This run uses the IHP SG13G2 PDK with a modified .lib file. The gates' delay, capacitance and power values were changed, so the results differ from those of the original IHP SG13G2. The other PDK files (.lef, .gds, wire RC) are unchanged.

[config.mk]
export PLATFORM = ihp-sg13g2
export DESIGN_NAME = parity_frame_rx
export DESIGN_NICKNAME = d
export VERILOG_FILES = /design/src/rtl/parity_frame_rx.sv
export SDC_FILE = /design/constraint.sdc
export NUM_CORES = 1
export LEC_CHECK = 0
export BUFFER_PORTS_ARGS = -buffer_cell sg13g2_buf_2
export CORE_AREA = 24 24 87 90
export CTS_CLUSTER_SIZE = 5
export DETAILED_ROUTE_END_ITERATION = 6
export DIE_AREA = 0 0 111 114
export LIB_FILES = /design/modified/sg13g2_stdcell_typ_1p20V_25C.lib
export PLACE_DENSITY_LB_ADDON = 0.12
export SLEW_MARGIN = 20
export SYNTH_ARGS = -nofsm -noshare
export SYNTH_HDL_FRONTEND = slang
export SYNTH_SLANG_ARGS = --single-unit
[constraint.sdc]
create_clock -name clk -period 3.24 [get_ports clk]
set_clock_uncertainty 0.15 [all_clocks]
set_input_delay 0.162 -clock clk [delete_from_list [all_inputs] [get_ports clk]]
set_output_delay 0.162 -clock clk [all_outputs]
set_load 0.1 [all_outputs]
[src/rtl/parity_frame_rx.sv]
// Serial frame receiver: start(0), DATA_W data bits LSB first, parity, stop(1).
// Optional saturating error counter output err_cnt enabled by `define PARITY_RX_ERR_CNT_EN.
module parity_frame_rx #(
   parameter int DATA_W     = 3,
   parameter bit ODD_PARITY = 1'b0
) (
   input  logic              clk,
   input  logic              rst,
   input  logic              ser_valid,
   input  logic              ser_in,
   output logic [DATA_W-1:0] data_out,
   output logic              data_valid,
   output logic              par_err,
   output logic              frame_err,
   output logic              busy
`ifdef PARITY_RX_ERR_CNT_EN
   ,
   output logic [7:0]        err_cnt
`endif
);

   localparam int CNT_W = $clog2(DATA_W + 1);
   localparam logic [CNT_W-1:0] LAST_BIT = CNT_W'(DATA_W - 1);

   typedef enum logic [1:0] {
      IDLE = 2'd0,
      DATA = 2'd1,
      PAR  = 2'd2,
      STOP = 2'd3
   } state_t;

   state_t            state, state_nxt;
   logic [CNT_W-1:0]  cnt;
   logic [DATA_W-1:0] shreg;
   logic              par_rx;
   logic              start_en, shift_en, par_en, stop_en;
   logic              exp_par, good_stop, err_evt;

   // NOTE: every combinational output gets a default first so no path leaves it unassigned (no latch).
   always_comb begin
      state_nxt = state;
      start_en  = 1'b0;
      shift_en  = 1'b0;
      par_en    = 1'b0;
      stop_en   = 1'b0;
      if (ser_valid) begin
         unique case (state)
            IDLE: if (!ser_in) begin
               start_en  = 1'b1;
               state_nxt = DATA;
            end
            DATA: begin
               shift_en = 1'b1;
               if (cnt == LAST_BIT) state_nxt = PAR;
            end
            PAR: begin
               par_en    = 1'b1;
               state_nxt = STOP;
            end
            STOP: begin
               stop_en   = 1'b1;
               state_nxt = IDLE;
            end
            default: state_nxt = IDLE;
         endcase
      end
   end

   assign exp_par   = (^shreg) ^ ODD_PARITY;
   assign good_stop = stop_en & ser_in;
   assign err_evt   = stop_en & (~ser_in | (par_rx != exp_par));

   // NOTE: sequential state uses non-blocking assignments so all registers update from pre-edge values.
   always_ff @(posedge clk) begin
      if (rst) state <= IDLE;
      else     state <= state_nxt;
   end

   always_ff @(posedge clk) begin
      if (rst) begin
         cnt        <= '0;
         shreg      <= '0;
         par_rx     <= 1'b0;
         data_out   <= '0;
         data_valid <= 1'b0;
         par_err    <= 1'b0;
         frame_err  <= 1'b0;
         busy       <= 1'b0;
      end else begin
         busy       <= (state_nxt != IDLE);
         data_valid <= good_stop;
         par_err    <= good_stop & (par_rx != exp_par);
         frame_err  <= stop_en & ~ser_in;
         if (start_en) cnt <= '0;
         if (shift_en) begin
            for (int i = 0; i < DATA_W; i++)
               if (cnt == CNT_W'(i)) shreg[i] <= ser_in;
            cnt <= cnt + 1'b1;
         end
         if (par_en)    par_rx   <= ser_in;
         if (good_stop) data_out <= shreg;
      end
   end

`ifdef PARITY_RX_ERR_CNT_EN
   // Counts the same edge that raises par_err/frame_err, saturating at 8'hFF.
   always_ff @(posedge clk) begin
      if (rst)                             err_cnt <= 8'h00;
      else if (err_evt && err_cnt != 8'hFF) err_cnt <= err_cnt + 8'h01;
   end
`else
   logic unused_err_evt;
   assign unused_err_evt = err_evt;
`endif

endmodule

[ihp-sg13g2_excerpts/config.mk]
# Some lines of ihp-sg13g2/config.mk
# The design's config.mk overrides what is set with ?=.
export DONT_USE_CELLS += \
sg13g2_lgcp_1 \
sg13g2_sighold \
sg13g2_slgcp_1 \
sg13g2_dfrbp_2
export IO_PLACER_V ?= Metal2
export IO_PLACER_H ?= Metal3
export CORE_MARGIN ?= 17.5
export PLACE_DENSITY ?= 0.65
export MIN_ROUTING_LAYER    ?= Metal2
export MAX_ROUTING_LAYER    ?= Metal5
[ihp-sg13g2_excerpts/tech.lef]
# Some lines of ihp-sg13g2/lef/sg13g2_tech.lef
LAYER Metal1
  TYPE ROUTING ;
  DIRECTION HORIZONTAL ;
  PITCH 0.42 ;
  WIDTH 0.16 ;
END Metal1
LAYER Metal2
  TYPE ROUTING ;
  DIRECTION VERTICAL ;
  PITCH 0.48 ;
  WIDTH 0.20 ;
END Metal2
LAYER Metal3
  TYPE ROUTING ;
  DIRECTION HORIZONTAL ;
  PITCH 0.42 ;
  WIDTH 0.20 ;
END Metal3
LAYER Metal4
  TYPE ROUTING ;
  DIRECTION VERTICAL ;
  PITCH 0.48 ;
  WIDTH 0.20 ;
END Metal4
LAYER Metal5
  TYPE ROUTING ;
  DIRECTION HORIZONTAL ;
  PITCH 0.42 ;
  WIDTH 0.20 ;
END Metal5
# Some lines of ihp-sg13g2/lef/sg13g2_stdcell.lef
SITE CoreSite
  CLASS CORE ;
  SIZE 0.48 BY 3.78 ;
END CoreSite
[ihp-sg13g2_excerpts/setRC.tcl]
# Some lines of ihp-sg13g2/setRC.tcl
# Resistance in kohm and capacitance in pF, per um of wire. Final timing uses extracted values instead.
set_layer_rc -layer Metal2 -resistance 2.53519E-03 -capacitance 1.69121E-04
set_layer_rc -layer Metal3 -resistance 1.54329E-03 -capacitance 1.82832E-04
set_layer_rc -layer Metal4 -resistance 6.31424E-04 -capacitance 1.66454E-04
set_layer_rc -layer Metal5 -resistance 6.84051E-04 -capacitance 8.57431E-05
set_wire_rc -signal -resistance 2.07259E-03 -capacitance 1.73072E-04
set_wire_rc -clock -resistance 2.48603E-03 -capacitance 1.44812E-04
[ihp-sg13g2_excerpts/modified/cells.lib]
/* modified .lib (not the original values) */
/* An excerpt, not the whole library; the values are the modified ones that the flow read. Cells:
   for some kinds of gate, the type with the most instances after synthesis of run 1. It also covers
   part of the worst setup path after synthesis of run 1. Delay tables are given for some arcs of
   that path, cut to the rows and columns near its slews and loads. The other tables are samples,
   cut to their first index points. Everything else is left out. */
/* /design/modified/sg13g2_stdcell_typ_1p20V_25C.lib (modified) */
library (sg13g2_stdcell_typ_1p20V_25C) {
  delay_model : table_lookup;
  capacitive_load_unit (1,pf);
  leakage_power_unit : "1pW";
  time_unit : "1ns";
  voltage_unit : "1V";
  nom_voltage : 1.2;
  power_lut_template (POWER_7x7ds1) {
    variable_1 : input_transition_time;
    variable_2 : total_output_net_capacitance;
  }
  lu_table_template (TIMING_DELAY_7x7ds1) {
    variable_1 : input_net_transition;
    variable_2 : total_output_net_capacitance;
  }
  power_lut_template (passive_POWER_7x1ds1) {
    variable_1 : input_transition_time;
  }
  cell (sg13g2_a21oi_1) {
    area : 9.072;
    cell_leakage_power : 89.2921;
    pin (Y) {
      direction : "output";
      function : "!((A1*A2)+B1)";
      timing () {
        related_pin : "A1";
        timing_sense : negative_unate;
        timing_type : combinational;
        cell_rise (TIMING_DELAY_7x7ds1) {
          index_1 ("0.0186, 0.0966, 0.174");
          index_2 ("0.001, 0.0234");
          values ( \
            "0.0581686, 0.221592", \
            "0.0900833, 0.261841", \
            "0.107553, 0.29568" \
          );
        }
      }
    }
    pin (A1) {
      direction : "input";
      capacitance : 0.00358656;
    }
    pin (A2) {
      direction : "input";
      capacitance : 0.00362889;
    }
    pin (B1) {
      direction : "input";
      capacitance : 0.00342517;
    }
  }
  cell (sg13g2_and2_1) {
    area : 9.072;
    cell_leakage_power : 158.251;
    pin (X) {
      direction : "output";
      function : "(A*B)";
      timing () {
        related_pin : "A";
        timing_sense : positive_unate;
        timing_type : combinational;
        cell_rise (TIMING_DELAY_7x7ds1) {
          index_1 ("0.0966, 0.174");
          index_2 ("0.001, 0.0234, 0.039");
          values ( \
            "0.129018, 0.220401, 0.277552", \
            "0.15669, 0.249155, 0.306603" \
          );
        }
      }
    }
    pin (A) {
      direction : "input";
      capacitance : 0.00269511;
    }
    pin (B) {
      direction : "input";
      capacitance : 0.00268829;
    }
  }
  cell (sg13g2_buf_16) {
    area : 45.36;
    cell_leakage_power : 1191.44;
    pin (X) {
      direction : "output";
      function : "A";
      timing () {
        related_pin : "A";
        timing_sense : positive_unate;
        timing_type : combinational;
        cell_rise (TIMING_DELAY_7x7ds1) {
          index_1 ("0.0186, 0.0966");
          index_2 ("0.001, 0.3744, 0.624");
          values ( \
            "0.0604472, 0.140337, 0.187923", \
            "0.101099, 0.182278, 0.229764" \
          );
        }
      }
    }
    pin (A) {
      direction : "input";
      capacitance : 0.0214829;
    }
  }
  cell (sg13g2_dfrbpq_1) {
    area : 48.9888;
    cell_leakage_power : 617.724;
    pin (Q) {
      direction : "output";
      function : "IQ";
      timing () {
        related_pin : "CLK";
        timing_sense : non_unate;
        timing_type : rising_edge;
        cell_rise (TIMING_DELAY_7x7ds1) {
          index_1 ("0.0186, 0.0966");
          index_2 ("0.0234, 0.039, 0.0648");
          values ( \
            "0.265867, 0.317846, 0.40409", \
            "0.311642, 0.363761, 0.449575" \
          );
        }
      }
    }
    pin (CLK) {
      direction : "input";
      capacitance : 0.0034898;
      internal_power () {
        rise_power (passive_POWER_7x1ds1) {
          index_1 ("0.0186, 0.0966");
          values ( \
            "0.0132562, 0.0127926" \
          );
        }
      }
    }
    pin (D) {
      direction : "input";
      capacitance : 0.00178872;
    }
    pin (RESET_B) {
      direction : "input";
      capacitance : 0.00640919;
    }
    ff (IQ,IQN) {
      clear : "RESET_B'";
      clocked_on : "CLK";
      next_state : "D";
    }
  }
  cell (sg13g2_inv_1) {
    area : 5.4432;
    cell_leakage_power : 67.4134;
    pin (Y) {
      direction : "output";
      function : "!(A)";
      timing () {
        related_pin : "A";
        timing_sense : negative_unate;
        timing_type : combinational;
        cell_rise (TIMING_DELAY_7x7ds1) {
          index_1 ("0.0186, 0.0966");
          index_2 ("0.001, 0.0234");
          values ( \
            "0.0191252, 0.0789541", \
            "0.0370451, 0.118462" \
          );
        }
      }
    }
    pin (A) {
      direction : "input";
      capacitance : 0.00326889;
    }
  }
  cell (sg13g2_mux2_1) {
    area : 18.144;
    cell_leakage_power : 236.485;
    pin (X) {
      direction : "output";
      function : "(!S*A0)+(S*A1)";
      timing () {
        related_pin : "A0";
        timing_sense : positive_unate;
        timing_type : combinational;
        cell_rise (TIMING_DELAY_7x7ds1) {
          index_1 ("0.0186, 0.0966");
          index_2 ("0.001, 0.0234");
          values ( \
            "0.0894269, 0.169364", \
            "0.129626, 0.209939" \
          );
        }
      }
      internal_power () {
        related_pin : "S";
        rise_power (POWER_7x7ds1) {
          index_1 ("0.0186, 0.0966");
          index_2 ("0.001, 0.0234, 0.039");
          values ( \
            "0.0104383, 0.010876, 0.0109076", \
            "0.0103332, 0.0107487, 0.0108159" \
          );
        }
      }
    }
    pin (A0) {
      direction : "input";
      capacitance : 0.00380935;
    }
    pin (A1) {
      direction : "input";
      capacitance : 0.00395192;
    }
    pin (S) {
      direction : "input";
      capacitance : 0.00691892;
    }
  }
  cell (sg13g2_nand2b_1) {
    area : 9.072;
    cell_leakage_power : 91.3188;
    pin (Y) {
      direction : "output";
      function : "!(!A_N*B)";
    }
    pin (A_N) {
      direction : "input";
      capacitance : 0.00269062;
    }
    pin (B) {
      direction : "input";
      capacitance : 0.00363044;
    }
  }
  cell (sg13g2_nand4_1) {
    area : 10.8864;
    pin (Y) {
      direction : "output";
      function : "!(A*B*C*D)";
      timing () {
        related_pin : "D";
        timing_sense : negative_unate;
        timing_type : combinational;
        cell_fall (TIMING_DELAY_7x7ds1) {
          index_1 ("0.0966, 0.174");
          index_2 ("0.0234, 0.039");
          values ( \
            "0.481375, 0.685406", \
            "0.520304, 0.725227" \
          );
        }
      }
    }
    pin (A) {
      direction : "input";
      capacitance : 0.00344524;
    }
    pin (B) {
      direction : "input";
      capacitance : 0.00361241;
    }
    pin (C) {
      direction : "input";
      capacitance : 0.00363488;
    }
    pin (D) {
      direction : "input";
      capacitance : 0.00359921;
    }
  }
  cell (sg13g2_nor2_2) {
    area : 10.8864;
    pin (Y) {
      direction : "output";
      function : "!(A+B)";
      timing () {
        related_pin : "B";
        timing_sense : negative_unate;
        timing_type : combinational;
        cell_rise (TIMING_DELAY_7x7ds1) {
          index_1 ("0.3294, 0.6408");
          index_2 ("0.001, 0.0234, 0.039");
          values ( \
            "0.109813, 0.293146, 0.381362", \
            "0.137312, 0.381124, 0.496101" \
          );
        }
      }
    }
    pin (A) {
      direction : "input";
      capacitance : 0.00800858;
    }
    pin (B) {
      direction : "input";
      capacitance : 0.00773396;
    }
  }
  cell (sg13g2_nor2b_1) {
    area : 9.072;
    cell_leakage_power : 115.93;
    pin (Y) {
      direction : "output";
      function : "!(A+!B_N)";
      internal_power () {
        related_pin : "B_N";
        rise_power (POWER_7x7ds1) {
          index_1 ("0.0186, 0.0966");
          index_2 ("0.001, 0.0234");
          values ( \
            "0.00471511, 0.00489586", \
            "0.00460744, 0.0048388" \
          );
        }
      }
    }
    pin (A) {
      direction : "input";
      capacitance : 0.0040344;
    }
    pin (B_N) {
      direction : "input";
      capacitance : 0.00312698;
    }
  }
  cell (sg13g2_o21ai_1) {
    area : 9.072;
    cell_leakage_power : 100.046;
    pin (Y) {
      direction : "output";
      function : "!((A1+A2)*B1)";
      timing () {
        related_pin : "A1";
        timing_sense : negative_unate;
        timing_type : combinational;
        cell_rise (TIMING_DELAY_7x7ds1) {
          index_1 ("0.0186, 0.0966");
          index_2 ("0.001, 0.0234, 0.039");
          values ( \
            "0.108283, 0.362276, 0.536194", \
            "0.154464, 0.414772, 0.589149" \
          );
        }
      }
    }
    pin (A1) {
      direction : "input";
      capacitance : 0.00414701;
    }
    pin (A2) {
      direction : "input";
      capacitance : 0.00410894;
    }
    pin (B1) {
      direction : "input";
      capacitance : 0.00394784;
    }
  }
  cell (sg13g2_or2_1) {
    area : 9.072;
    cell_leakage_power : 91.916;
    pin (X) {
      direction : "output";
      function : "(A+B)";
      timing () {
        related_pin : "A";
        timing_sense : positive_unate;
        timing_type : combinational;
        cell_rise (TIMING_DELAY_7x7ds1) {
          index_1 ("0.0186, 0.0966");
          index_2 ("0.001, 0.0234");
          values ( \
            "0.0856774, 0.185958", \
            "0.142166, 0.243243" \
          );
        }
      }
    }
    pin (A) {
      direction : "input";
      capacitance : 0.00291312;
    }
    pin (B) {
      direction : "input";
      capacitance : 0.0027106;
    }
  }
  cell (sg13g2_tiehi) {
    area : 7.2576;
    cell_leakage_power : 38.3236;
    pin (L_HI) {
      direction : "output";
      function : "1";
    }
  }
  cell (sg13g2_xnor2_1) {
    area : 14.5152;
    cell_leakage_power : 251.249;
    pin (Y) {
      direction : "output";
      function : "!(A^B)";
      timing () {
        related_pin : "A";
        timing_sense : non_unate;
        timing_type : combinational;
        cell_rise (TIMING_DELAY_7x7ds1) {
          index_1 ("0.0186, 0.0966, 0.174");
          index_2 ("0.001, 0.0234, 0.039");
          values ( \
            "0.0712589, 0.244204, 0.362015", \
            "0.107339, 0.286344, 0.404631", \
            "0.129752, 0.322741, 0.44205" \
          );
        }
      }
    }
    pin (A) {
      direction : "input";
      capacitance : 0.00517205;
    }
    pin (B) {
      direction : "input";
      capacitance : 0.00468125;
    }
  }
}
(results with the modified .lib)
## Use of the excerpt's cells after synthesis of run 1

Cells by type:

| cell | number | area (µm²) |
|---|---|---|
| dfrbpq_1 | 15 | 734.8 |
| nor2b_1 | 14 | 127.0 |
| a21oi_1 | 5 | 45.4 |
| mux2_1 | 4 | 72.6 |
| nand2b_1 | 4 | 36.3 |
| o21ai_1 | 4 | 36.3 |
| xnor2_1 | 2 | 29.0 |
| nand4_1 | 2 | 21.8 |
| or2_1 | 2 | 18.1 |
| buf_16 | 1 | 45.4 |
| nor2_2 | 1 | 10.9 |
| and2_1 | 1 | 9.1 |
| tiehi | 1 | 7.3 |
| inv_1 | 1 | 5.4 |
| types not in the excerpt (9) | 16 | 183.3 |
| all cells | 73 | 1382.6 |

## Worst setup path after synthesis of run 1, arc by arc

OpenSTA, ideal clock, no wires.

| launch | value |
|---|---|
| path type | reg-to-reg |
| launch clock arrival | 0.0000 ns |

Arcs:

| cell | pins | transitions | slew at the input (ns) | fanout | load (pF) | arc delay (ns) |
|---|---|---|---|---|---|---|
| dfrbpq_1 | CLK to Q | rise to rise | 0.0000 | 10 | 0.0331 | 0.2873 |
| nand4_1 | D to Y | rise to fall | 0.1704 | 4 | 0.0281 | 0.5797 |
| nor2_2 | B to Y | fall to rise | 0.5552 | 2 | 0.0045 | 0.1650 |
| and2_1 | A to X | rise to rise | 0.1546 | 1 | 0.0018 | 0.1529 |

| end of the path | value |
|---|---|
| arrival time | 1.1849 ns |
| data required time | 2.9454 ns |
| path slack | 1.7605 ns |

(results with the modified .lib)
==> key figures, run 1 <==
Drt
  • Metal4 WL post-DR: approximately 34 µm
  • Drt initial violations: 54
  • Post-Route WL: between 2000 and 2500 µm
  • Drt pass-1 iters: 4
  • Wire length on Metal3: just over 900 µm
  • DRC viols: 0
  • Per-cell routed wire length: ~20 µm
  • Routed Metal2 length: ~1100 µm
  • Post-DRT Antenna Nets: 0
  • Vias: 557
  • DR top layer: Metal4
  • Via/cell ratio: 5.30

Die
  • TAP cells: 0
  • I/O pin count: 11
  • Rows: 16
  • Die Y: approximately 110 µm
  • Die area: 0.0127 mm²
  • Die Wd: about 110 µm
  • Initial Util: 36.4%
  • CORE AREA: 0.00380 mm²

Clocking
  • CTS max path bufs: 2
  • Worst-path clk slew: 0.06 ns
  • CTS tree: built
  • Post-CTS Setup Bufs: 0
  • Htree depth: 2
  • Hold buffer count at cts: 0
  • Post_cts resized: 0
  • Root buffer cell: buf_2
  • Later-pin clock latency in the skew report: approximately 0.22 ns
  • CTS Buf Count: 5
  • Clock sinks: 15

Timing
  • RSZ-0062 raised after global routing: no
  • Final setup TNS: 0 ns
  • Max-fanout violation count: 0
  • Setup-failing EPs final: 0
  • Least-Margin Pin Slew: 0.627 ns
  • Worst Slack Setup Final: around 1.7 ns
  • Max-slew violations: 0
  • Fin. Hold Viols: 0
  • Fmax: around 640 MHz
  • Tcrit/Tclk final: 48.1%
  • Slew HR: roughly 75%
  • Post-layout min period: ~1.6 ns

Outcome
  • Status: finished clean

Worst hold path
  • Worst Hold Class: primary input to register
  • Worst hold path startpoint: rst
  • Hold Path Sink: data_valid
  • Worst Hold Path Cells: 2

Yosys
  • Most used DFF post-synth: dfrbpq_1
  • Synth Cell Area: around 0.0014 mm²
  • Syn avg cell area: between 15 and 20 µm²
  • Synth cell types: 23
  • Gate Count Post-Synth: 73
  • Seq/Total Area, Yosys: 53.1%
  • Ys Warns: 1
  • #FFs+latches synth: 15

Final layout
  • Area grow syn2layout: 16.0%
  • Commonest non-fill, non-tap cell in the layout: buf_2
  • Final net count: 110
  • Share of layout cells above drive strength 1: a little under a fifth
  • Diodes inserted: 0
  • Fillers: between 200 and 300
  • Highest-count cells in the layout ignoring fill and taps: 16 x buf_2, 15 x dfrbpq_1, 15 x tiehi

Placed design
  • HPWL Detailed: 1610 µm
  • Dpl ws: ~1.7 ns
  • Final Wtd Congestion: roughly 0.48
  • PortBufs: 10

Power and ir drop
  • Largest vdd supply drop: 1.04 mV
  • Leak pwr: roughly 99 nW
  • Power per cell area: approximately 260 mW/mm²

Global routing
  • Initial antenna violation count: 0
  • First-pass GRT wire length: approximately 3600 µm
  • Pin count of the biggest net entering global routing: 8
  • Vias in the first global route: 609
  • GRT overflow: 0
  • Total GRT Usage: 2.80%

Setup path
  • Data required time of the worst path: approximately 3.2 ns
  • Worst R2R End: par_err
  • Reg-to-reg slack, setup: 1.68 ns
  • Reg2reg path depth: 3
  • Crit Path Max Fanout: 6
  • Worst Setup Start Kind: register
  • Crit. End Element: register
  • Crit path DAT: 1.49 ns
  • Reg2reg start: state[1]
  • Critical path class: register to register

Run
  • Max Cap Viol: 0
## synth_stat cells (2+ instances only)
master,n,share of area [%]
a21oi_1,5,3.3
nand3b_1,2,1.8
nand2b_1,4,2.6
o21ai_1,4,2.6
nand2_1,2,1.0
nand4_1,2,1.6
mux2_2,3,4.3
nor3_1,3,2.0
mux2_1,4,5.2
dfrbpq_1,15,53
xnor2_1,2,2.1
nand3_1,2,1.3
nor2b_1,14,9.2
or2_1,2,1.3
## worst max path at each step
stage / startpoint / to / slack [ns] / cells past startpoint
final: state[1] / par_err / 1.68 / 3
after global routing: state[1] / par_err / 1.52 / 3
after CTS: state[1] / par_err / 1.67 / 3
after detailed placement: state[1] / par_err / 1.70 / 3
after global placement: state[1] / par_err / 1.73 / 3
after floorplan: state[1] / par_err / 1.76 / 3
## registers in the layout (all words and copies together) (netlist names)
register	flops
data_out	3
shreg	3
cnt	2
state	2
busy	1
data_valid	1
frame_err	1
par_err	1
par_rx	1
## area by class of cell
cell class / instances / area [µm²] / area share (%)
Inverter: 1 / 5.44 / 0.339
Clock buffer: 6 / 54.4 / 3.39
Timing Repair Buffer: 15 / 127 / 7.92
Multi-Input combinational cell: 53 / 573 / 35.7
Tie cell: 15 / 109 / 6.79
Sequential cell: 15 / 735 / 45.8
## worst max-delay path, cell delays in order, from the launching register on
cell	delay, ns
dfrbpq_1	0.30
nand4_1	0.62
nor2_2	0.19
and2_1	0.16
## through the flow
stage          utilization [%]  std cells  power, W  hold slack (ns)  cell area (µm²)
6_report                  42.2        105  0.000420           0.0257             1600
5_1_grt                   42.2        105  0.000435           0.0149             1600
4_1_cts                   42.2        105  0.000423           0.0211             1600
3_5_place_dp              40.7         99  0.000331            0.255             1550
3_3_place_gp              40.7         99  0.000331            0.246             1550
2_1_floorplan                -         87  0.000327           0.0918             1480
## per-layer routing
metal	vias up	global-route usage, %
Metal5	-	0
Metal4	0	0
Metal3	6	4.35
Metal2	247	7.25
Metal1	304	-
## power breakdown
group	switching, W	internal [W]
logic	0.0000143	0.00000769
registers	0.00000148	0.000302
clock network	0.0000487	0.0000451
total	0.0000644	0.000355
## cell families after synthesis
family,Yosys count,share of synthesized area [%]
xor+xnor,3,3.15
simple gates,34,22.8
mux,7,9.58
other cells,1,0.525
compound gates,9,5.91
flops,15,53.1
buf+inv,4,4.86
Note: power is estimated with default switching activity, not from simulation.
==> run 2, diff against run 1 <==
--- a/config.mk
+++ b/config.mk
@@ -5,6 +5,7 @@
 export SDC_FILE = /design/constraint.sdc
 export NUM_CORES = 1
 export LEC_CHECK = 0
+export ABC_AREA = 1
 export BUFFER_PORTS_ARGS = -buffer_cell sg13g2_buf_2
 export CORE_AREA = 24 24 87 90
 export CTS_CLUSTER_SIZE = 5
==> constraint.sdc (replaced) <==
create_clock -name clk -period 1.5 [get_ports clk]
set_clock_uncertainty 0.15 [all_clocks]
set_input_delay 0.075 -clock clk [delete_from_list [all_inputs] [get_ports clk]]
set_output_delay 0.075 -clock clk [all_outputs]
set_load 0.1 [all_outputs]
(results with the modified .lib)
==> run 2 against run 1 <==
  * Die area is the same
  * Register-to-register slack lost 1.6 ns
  * Core utilization grew 1.5 points
  * Sequential share of layout area shrank 1.6 points
  * Non-clock buffer count grew 1
  * Synthesized cell count grew 25%
  * Largest cell class unchanged
  * Highest routed layer unchanged
==> key figures, run 2 <==
Clocking
  • CTS Buf Count: 5
  • Htree depth: 2
  • Root buffer cell: buf_2
  • Clock sinks: 15
  • CTS tree: built
  • Worst-path clk slew: approximately 0.060 ns
  • CTS max path bufs: 2
  • Later-pin clock latency in the skew report: 0.22 ns

Timing
  • Least-Margin Pin Slew: roughly 0.23 ns
  • Final setup TNS: 0 ns
  • Setup-failing EPs final: 0
  • RSZ-0062 raised after global routing: no
  • Fin. Hold Viols: 0
  • Tcrit/Tclk final: 93.6%
  • Post-layout min period: between 1 and 1.5 ns
  • Fmax: between 700 and 800 MHz
  • Max-slew violations: 0
  • Slew HR: roughly nine tenths
  • Max-fanout violation count: 0

Power and ir drop
  • Switching Fraction: between 10% and 20%
  • Leak pwr: between 90 and 100 nW
  • Clock power share: around 22%
  • Power per cell area: between 500 and 600 mW/mm²
  • Sw Pwr: roughly 0.00016 W
  • Seq pwr share: 71.3%
  • Cell Int Power: around 0.00078 W
  • Logic pwr share: between 6 and 7%
  • Largest vdd supply drop: around 5.5 mV

Drt
  • Drt initial violations: 44
  • Post-DRT Antenna Nets: 0
  • Drt pass-1 iters: 4
  • DRC viols: 0
  • Post-Route WL: between 2000 and 2500 µm
  • Vias: between 500 and 600
  • Per-cell routed wire length: around 17 µm
  • Via/cell ratio: between 4 and 5

Yosys
  • #FFs+latches synth: 15
  • Cells taking the most area after synthesis: dfrbpq_1 54%, a21oi_1 12%, nor2_1 7.5%, inv_1 6.8%, nand3_1 5.3%
  • Post-synth top cells: 18 x a21oi_1, 17 x inv_1, 15 x dfrbpq_1, 14 x nor2_1, 8 x nand3_1
  • Synth cell types: 16
  • Ys Warns: 1
  • Gate Count Post-Synth: slightly above 90
  • Yosys top cell area share: between 50% and 60%
  • Syn avg cell area: about 15 µm²
  • Dominant cell type by area after synthesis: dfrbpq_1
  • Most used DFF post-synth: dfrbpq_1
  • Synth Cell Area: ~0.0014 mm²
  • Seq/Total Area, Yosys: 53.9%
  • Cell with the most instances after synthesis: a21oi_1

Setup path
  • Critical path class: register to register
  • Crit Path Max Fanout: 6
  • Setup crit end: data_out[2]
  • Reg2reg path depth: 6
  • Data required time of the worst path: ~1.4 ns
  • Crit-path cells: nand2_2, nor2_2, buf_1, a21oi_1, inv_1, a21oi_1
  • Slowest cell on crit path: dfrbpq_1
  • Kind of cell adding the most delay to the critical path: simple AND/OR/NAND/NOR gates
  • Critical path's largest stage delay: around 0.30 ns
  • Crit path DAT: roughly 1.3 ns
  • Reg2reg start: state[0]
  • Worst Setup Start Kind: register
  • Worst R2R End: data_out[2]
  • Critical path origin: state[0]
  • Reg-to-reg slack, setup: between 0.09 and 0.1 ns
  • WP depth: 6
  • Crit. End Element: register
  • Crit path buf inv count: 2
  • Top cell by count, worst path: a21oi_1

Die
  • I/O pin count: 11
  • Initial Util: 35.8%
  • CORE AREA: approximately 0.0038 mm²
  • Die Wd: 111 µm
  • TAP cells: 0
  • Die Y: between 100 and 150 µm
  • Die area: around 0.013 mm²
  • Rows: 16

Run
  • Max Cap Viol: 0

Placed design
  • HPWL Detailed: between 1500 and 2000 µm
  • Placed insts: 116
  • Final Wtd Congestion: 0.482
  • PortBufs: 10

Final layout
  • Fillers: 249
  • Top Registers: data_out x3, shreg x3
  • Final net count: 130
  • Share of layout cells above drive strength 1: 19.2%
  • Highest-count cells in the layout ignoring fill and taps: 17 x inv_1, 17 x a21oi_1, 16 x buf_2
  • Non-filler cells, final: about 130
  • Diodes inserted: 0
  • Area grow syn2layout: 22.0%

Global routing
  • Pin count of the biggest net entering global routing: 9
  • First-pass GRT wire length: ~3600 µm
  • GRT overflow: 0
  • Vias in the first global route: roughly 620
  • Initial antenna violation count: 0
  • Total GRT Usage: around 2.7%

Worst hold path
  • Worst Hold Class: primary input to register

Outcome
  • Status: finished clean
==> run 2: what timing repair did <==
item                                   in CTS  in global routing
hold buffers                                2                  0
endpoints found under the hold margin       2                  0
resized for setup                           0                  1
setup endpoints to repair                   0                  5
setup buffers                               0                  1
==> run 2: power by group through the flow <==
| stage | combinational [W] | clock, W | sequential (W) |
|---|---|---|---|
| final | 0.0000647 | 0.000203 | 0.000667 |
| after global routing | 0.0000730 | 0.000229 | 0.000666 |
| after CTS | 0.0000642 | 0.000209 | 0.000667 |
| after detailed placement | 0.0000599 | 0 | 0.000678 |
| after global placement | 0.0000606 | 0 | 0.000678 |
| after floorplan | 0.0000349 | 0 | 0.000686 |
==> run 2: worst min-delay path by stage <==
stage	startpoint	to	cells after the start
2_1_floorplan	rst	data_valid	1
3_3_place_gp	rst	cnt[0]	2
3_5_place_dp	rst	cnt[0]	2
4_1_cts	ser_valid	frame_err	3
5_1_grt	ser_valid	frame_err	3
6_report	ser_valid	frame_err	3
==> run 2: kinds of logic (layout without fill, tap and decap cells) <==
logic type / Yosys count / in the layout / synth area share, %
other: 1 / 15 / 0.533
and+or+nand+nor: 34 / 34 / 21.7
buffers and inverters: 20 / 40 / 8.66
DFF: 15 / 15 / 53.9
AOI/OAI and AO/OA: 18 / 18 / 12.0
xor gates and xnor gates: 3 / 3 / 3.20
==> run 2: final cells by class <==
class	count	area (µm²)	area share, %
inverter	18	103	6.22
clock buffer	6	54.4	3.28
sequential	15	735	44.2
multi-input combinational	55	508	30.6
timing repair buffer	16	152	9.17
tie	15	109	6.55
==> run 2: tightest hold or removal path: stages <==
cell and delay (ns):
buf_2 0.09, nand2_2 0.12, nor4_1 0.09
==> run 2: through the flow <==
| step | total power [W] | util, % | area, µm² | hold WS [ns] | worst slack (ns) |
|---|---|---|---|---|---|
| global placement | 0.000739 | 41.1 | 1560 | 0.124 | 0.133 |
| CTS | 0.000940 | 43.4 | 1650 | 0.0571 | 0.0608 |
| detailed placement | 0.000738 | 41.1 | 1560 | 0.121 | 0.0929 |
| finish | 0.000935 | 43.7 | 1660 | 0.0598 | 0.0953 |
| floorplan | 0.000721 | - | 1460 | 0.000261 | 0.236 |
| global route | 0.000968 | 43.7 | 1660 | 0.0632 | 0.00509 |
==> run 2: layer usage <==
layer / GRT usage (%) / vias up / wire length, µm
Metal1: - / 348 / -
Metal2: 6.94 / 248 / 1210
Metal3: 4.32 / 2 / 899
Metal4: 0 / 0 / 2
Metal5: 0 / - / 0
==> run 3, diff against run 2 <==
--- a/config.mk
+++ b/config.mk
@@ -8,11 +8,13 @@
 export ABC_AREA = 1
 export BUFFER_PORTS_ARGS = -buffer_cell sg13g2_buf_2
 export CORE_AREA = 24 24 87 90
+export CTS_BUF_LIST = sg13g2_buf_4 sg13g2_buf_8
 export CTS_CLUSTER_SIZE = 5
 export DETAILED_ROUTE_END_ITERATION = 6
 export DIE_AREA = 0 0 111 114
 export LIB_FILES = /design/modified/sg13g2_stdcell_typ_1p20V_25C.lib
 export PLACE_DENSITY_LB_ADDON = 0.12
+export REMOVE_ABC_BUFFERS = 1
 export SLEW_MARGIN = 20
 export SYNTH_ARGS = -nofsm -noshare
 export SYNTH_HDL_FRONTEND = slang
(results with the modified .lib)
==> run 3 against run 2 <==
  * Register-to-register slack better by 0.05 ns
  * Critical path depth is 1 lower
  * Cell count did not move
  * Cell area grew 1.7%
  * Sequential share of layout area fell by 0.76 points
  * Critical endpoint is now par_err
  * Largest cell class unchanged
  * Largest power group unchanged
==> key figures, run 3 (synthesis gave the netlist of run 2 again) <==
Outcome
  • Status: finished clean

Global routing
  • Pin count of the biggest net entering global routing: 9
  • Initial antenna violation count: 0
  • Total GRT Usage: under 10%
  • Vias in the first global route: 612
  • First-pass GRT wire length: between 3000 and 4000 µm
  • GRT overflow: 0

Die
  • Die area: ~0.013 mm²
  • Rows: 16
  • TAP cells: 0
  • Die Wd: around 110 µm
  • Initial Util: 35.8%
  • Die Y: roughly 110 µm
  • CORE AREA: about 0.0038 mm²
  • I/O pin count: 11

Drt
  • Via/cell ratio: ~4.8
  • Drt pass-1 iters: 3
  • Per-cell routed wire length: approximately 17 µm
  • Vias: a little over 600
  • DRC viols: 0
  • Drt initial violations: between 40 and 50
  • Post-DRT Antenna Nets: 0
  • Post-Route WL: between 2000 and 2500 µm

Setup path
  • Crit Path Max Fanout: 7
  • Critical path class: register to register
  • Worst Setup Start Kind: register
  • Crit-path cells: nand2_2, nor2_2, buf_2, nand2_2, nor3_2
  • Slowest cell on crit path: dfrbpq_1
  • Critical path's largest stage delay: between 0.2 and 0.3 ns
  • Data required time of the worst path: ~1.4 ns
  • Crit path DAT: between 1 and 1.5 ns
  • Top cell by count, worst path: nand2_2
  • Crit. End Element: register
  • Reg-to-reg slack, setup: around 0.14 ns

Timing
  • Least-Margin Pin Slew: around 0.26 ns
  • Slew HR: roughly 90%
  • RSZ-0062 raised after global routing: no
  • Final setup TNS: 0 ns
  • Fin. Hold Viols: 0
  • Max-slew violations: 0
  • Tcrit/Tclk final: between 90% and 100%
  • Fmax: 736 MHz
  • Post-layout min period: between 1 and 1.5 ns
  • Setup-failing EPs final: 0
  • Max-fanout violation count: 0

Final layout
  • Multi-input combinational cell area: approximately 510 µm²
  • Fillers: around 250
  • Sequential Area: 735 µm²
  • Commonest non-fill, non-tap cell in the layout: inv_1
  • Diodes inserted: 0
  • Share of layout cells above drive strength 1: between 20% and 30%
  • Core Util, Final: ~44%
  • Area grow syn2layout: 24.1%
  • Top Registers: data_out x3, shreg x3
  • Highest-count cells in the layout ignoring fill and taps: 18 x inv_1, 17 x a21oi_1, 15 x dfrbpq_1, 15 x tiehi, 13 x nor2_1
  • Post-route cell area: 0.00169 mm²
  • Final net count: 130

Placed design
  • Final Wtd Congestion: approximately 0.48
  • HPWL Detailed: 1650 µm
  • Dpl cell area: between 0.0015 and 0.002 mm²
  • PortBufs: 10

Power and ir drop
  • Leak pwr: between 90 and 100 nW
  • Power per cell area: around 590 mW/mm²
  • Largest vdd supply drop: ~2 mV

Clocking
  • Root buffer cell: buf_4
  • CTS tree: built
  • Clock sinks: 15
  • CTS max path bufs: 2
  • Htree depth: 2
  • Later-pin clock latency in the skew report: between 0.2 and 0.25 ns
  • Worst-path clk slew: 0.04 ns
  • CTS Buf Count: 5

Worst hold path
  • Worst Hold Class: primary input to register

Run
  • Max Cap Viol: 0
[run 3: changes by cell type in the layout (fill, tap and decap cells not counted)]
| cell | previous run | this run |
|---|---|---|
| buf_2 | 16 | 11 |
| buf_4 | 0 | 5 |
| buf_1 | 4 | 3 |
| inv_1 | 17 | 18 |
| nor2_1 | 14 | 13 |
| nor2_2 | 2 | 3 |
[run 3: per-stage QoR]
stage / setup WS [ns] / hold WS [ns] / power [W] / cells
finish: 0.142 / 0.100 / 0.000999 / 125
global route: 0.0329 / 0.122 / 0.00103 / 125
CTS: 0.0907 / 0.0827 / 0.00100 / 124
detailed placement: 0.109 / 0.150 / 0.000738 / 116
global placement: 0.146 / 0.152 / 0.000738 / 116
floorplan: 0.236 / -0.00873 / 0.000717 / 103
[run 3: layout make-up]
type                    instances  share of cell area (%)
flip-flops and latches         15                    43.5
multi-input cells              55                    30.3
repair buffers                 16                    9.12
tie cells                      15                    6.44
inverters                      18                    6.12
clock buffers                   5                    4.29
clock inverters                 1                   0.322
[run 3: repair_timing]
action	CTS	global route
hold buffers	2	0
setup endpoints to repair	0	4
gates resized for setup	0	2
setup buffers	0	1
hold endpoints to repair	1	0
[run 3: path summary, 6_finish.rpt]
kind | start | to | depth (start not counted)
worst min-delay path | ser_valid | frame_err | 3
worst max register to register | state[0] | par_err | 5
worst max-delay path | state[0] | par_err | 5
worst min register to register | data_out[0] | data_out[0] | 4
[run 3: where the power goes]
group | total, W | switching, W | internal (W)
combinational | 0.0000651 | 0.0000451 | 0.0000199
clock | 0.000263 | 0.000109 | 0.000154
sequential | 0.000670 | 0.00000662 | 0.000664
total | 0.000999 | 0.000161 | 0.000838
[run 3: layer usage]
metal | wire [µm] | track usage (%) | vias to the layer above
Metal4 | 6 | 0 | 0
Metal2 | 1190 | 6.56 | 249
Metal1 | - | - | 353
Metal5 | 0 | 0 | -
Metal3 | 916 | 4.43 | 4
[run 3: critical path, delay by kind of cell, from the launching register on]
kind	cells	cell delay, ns
flops	1	0.29
buf+inv	1	0.15
simple gates	4	0.61
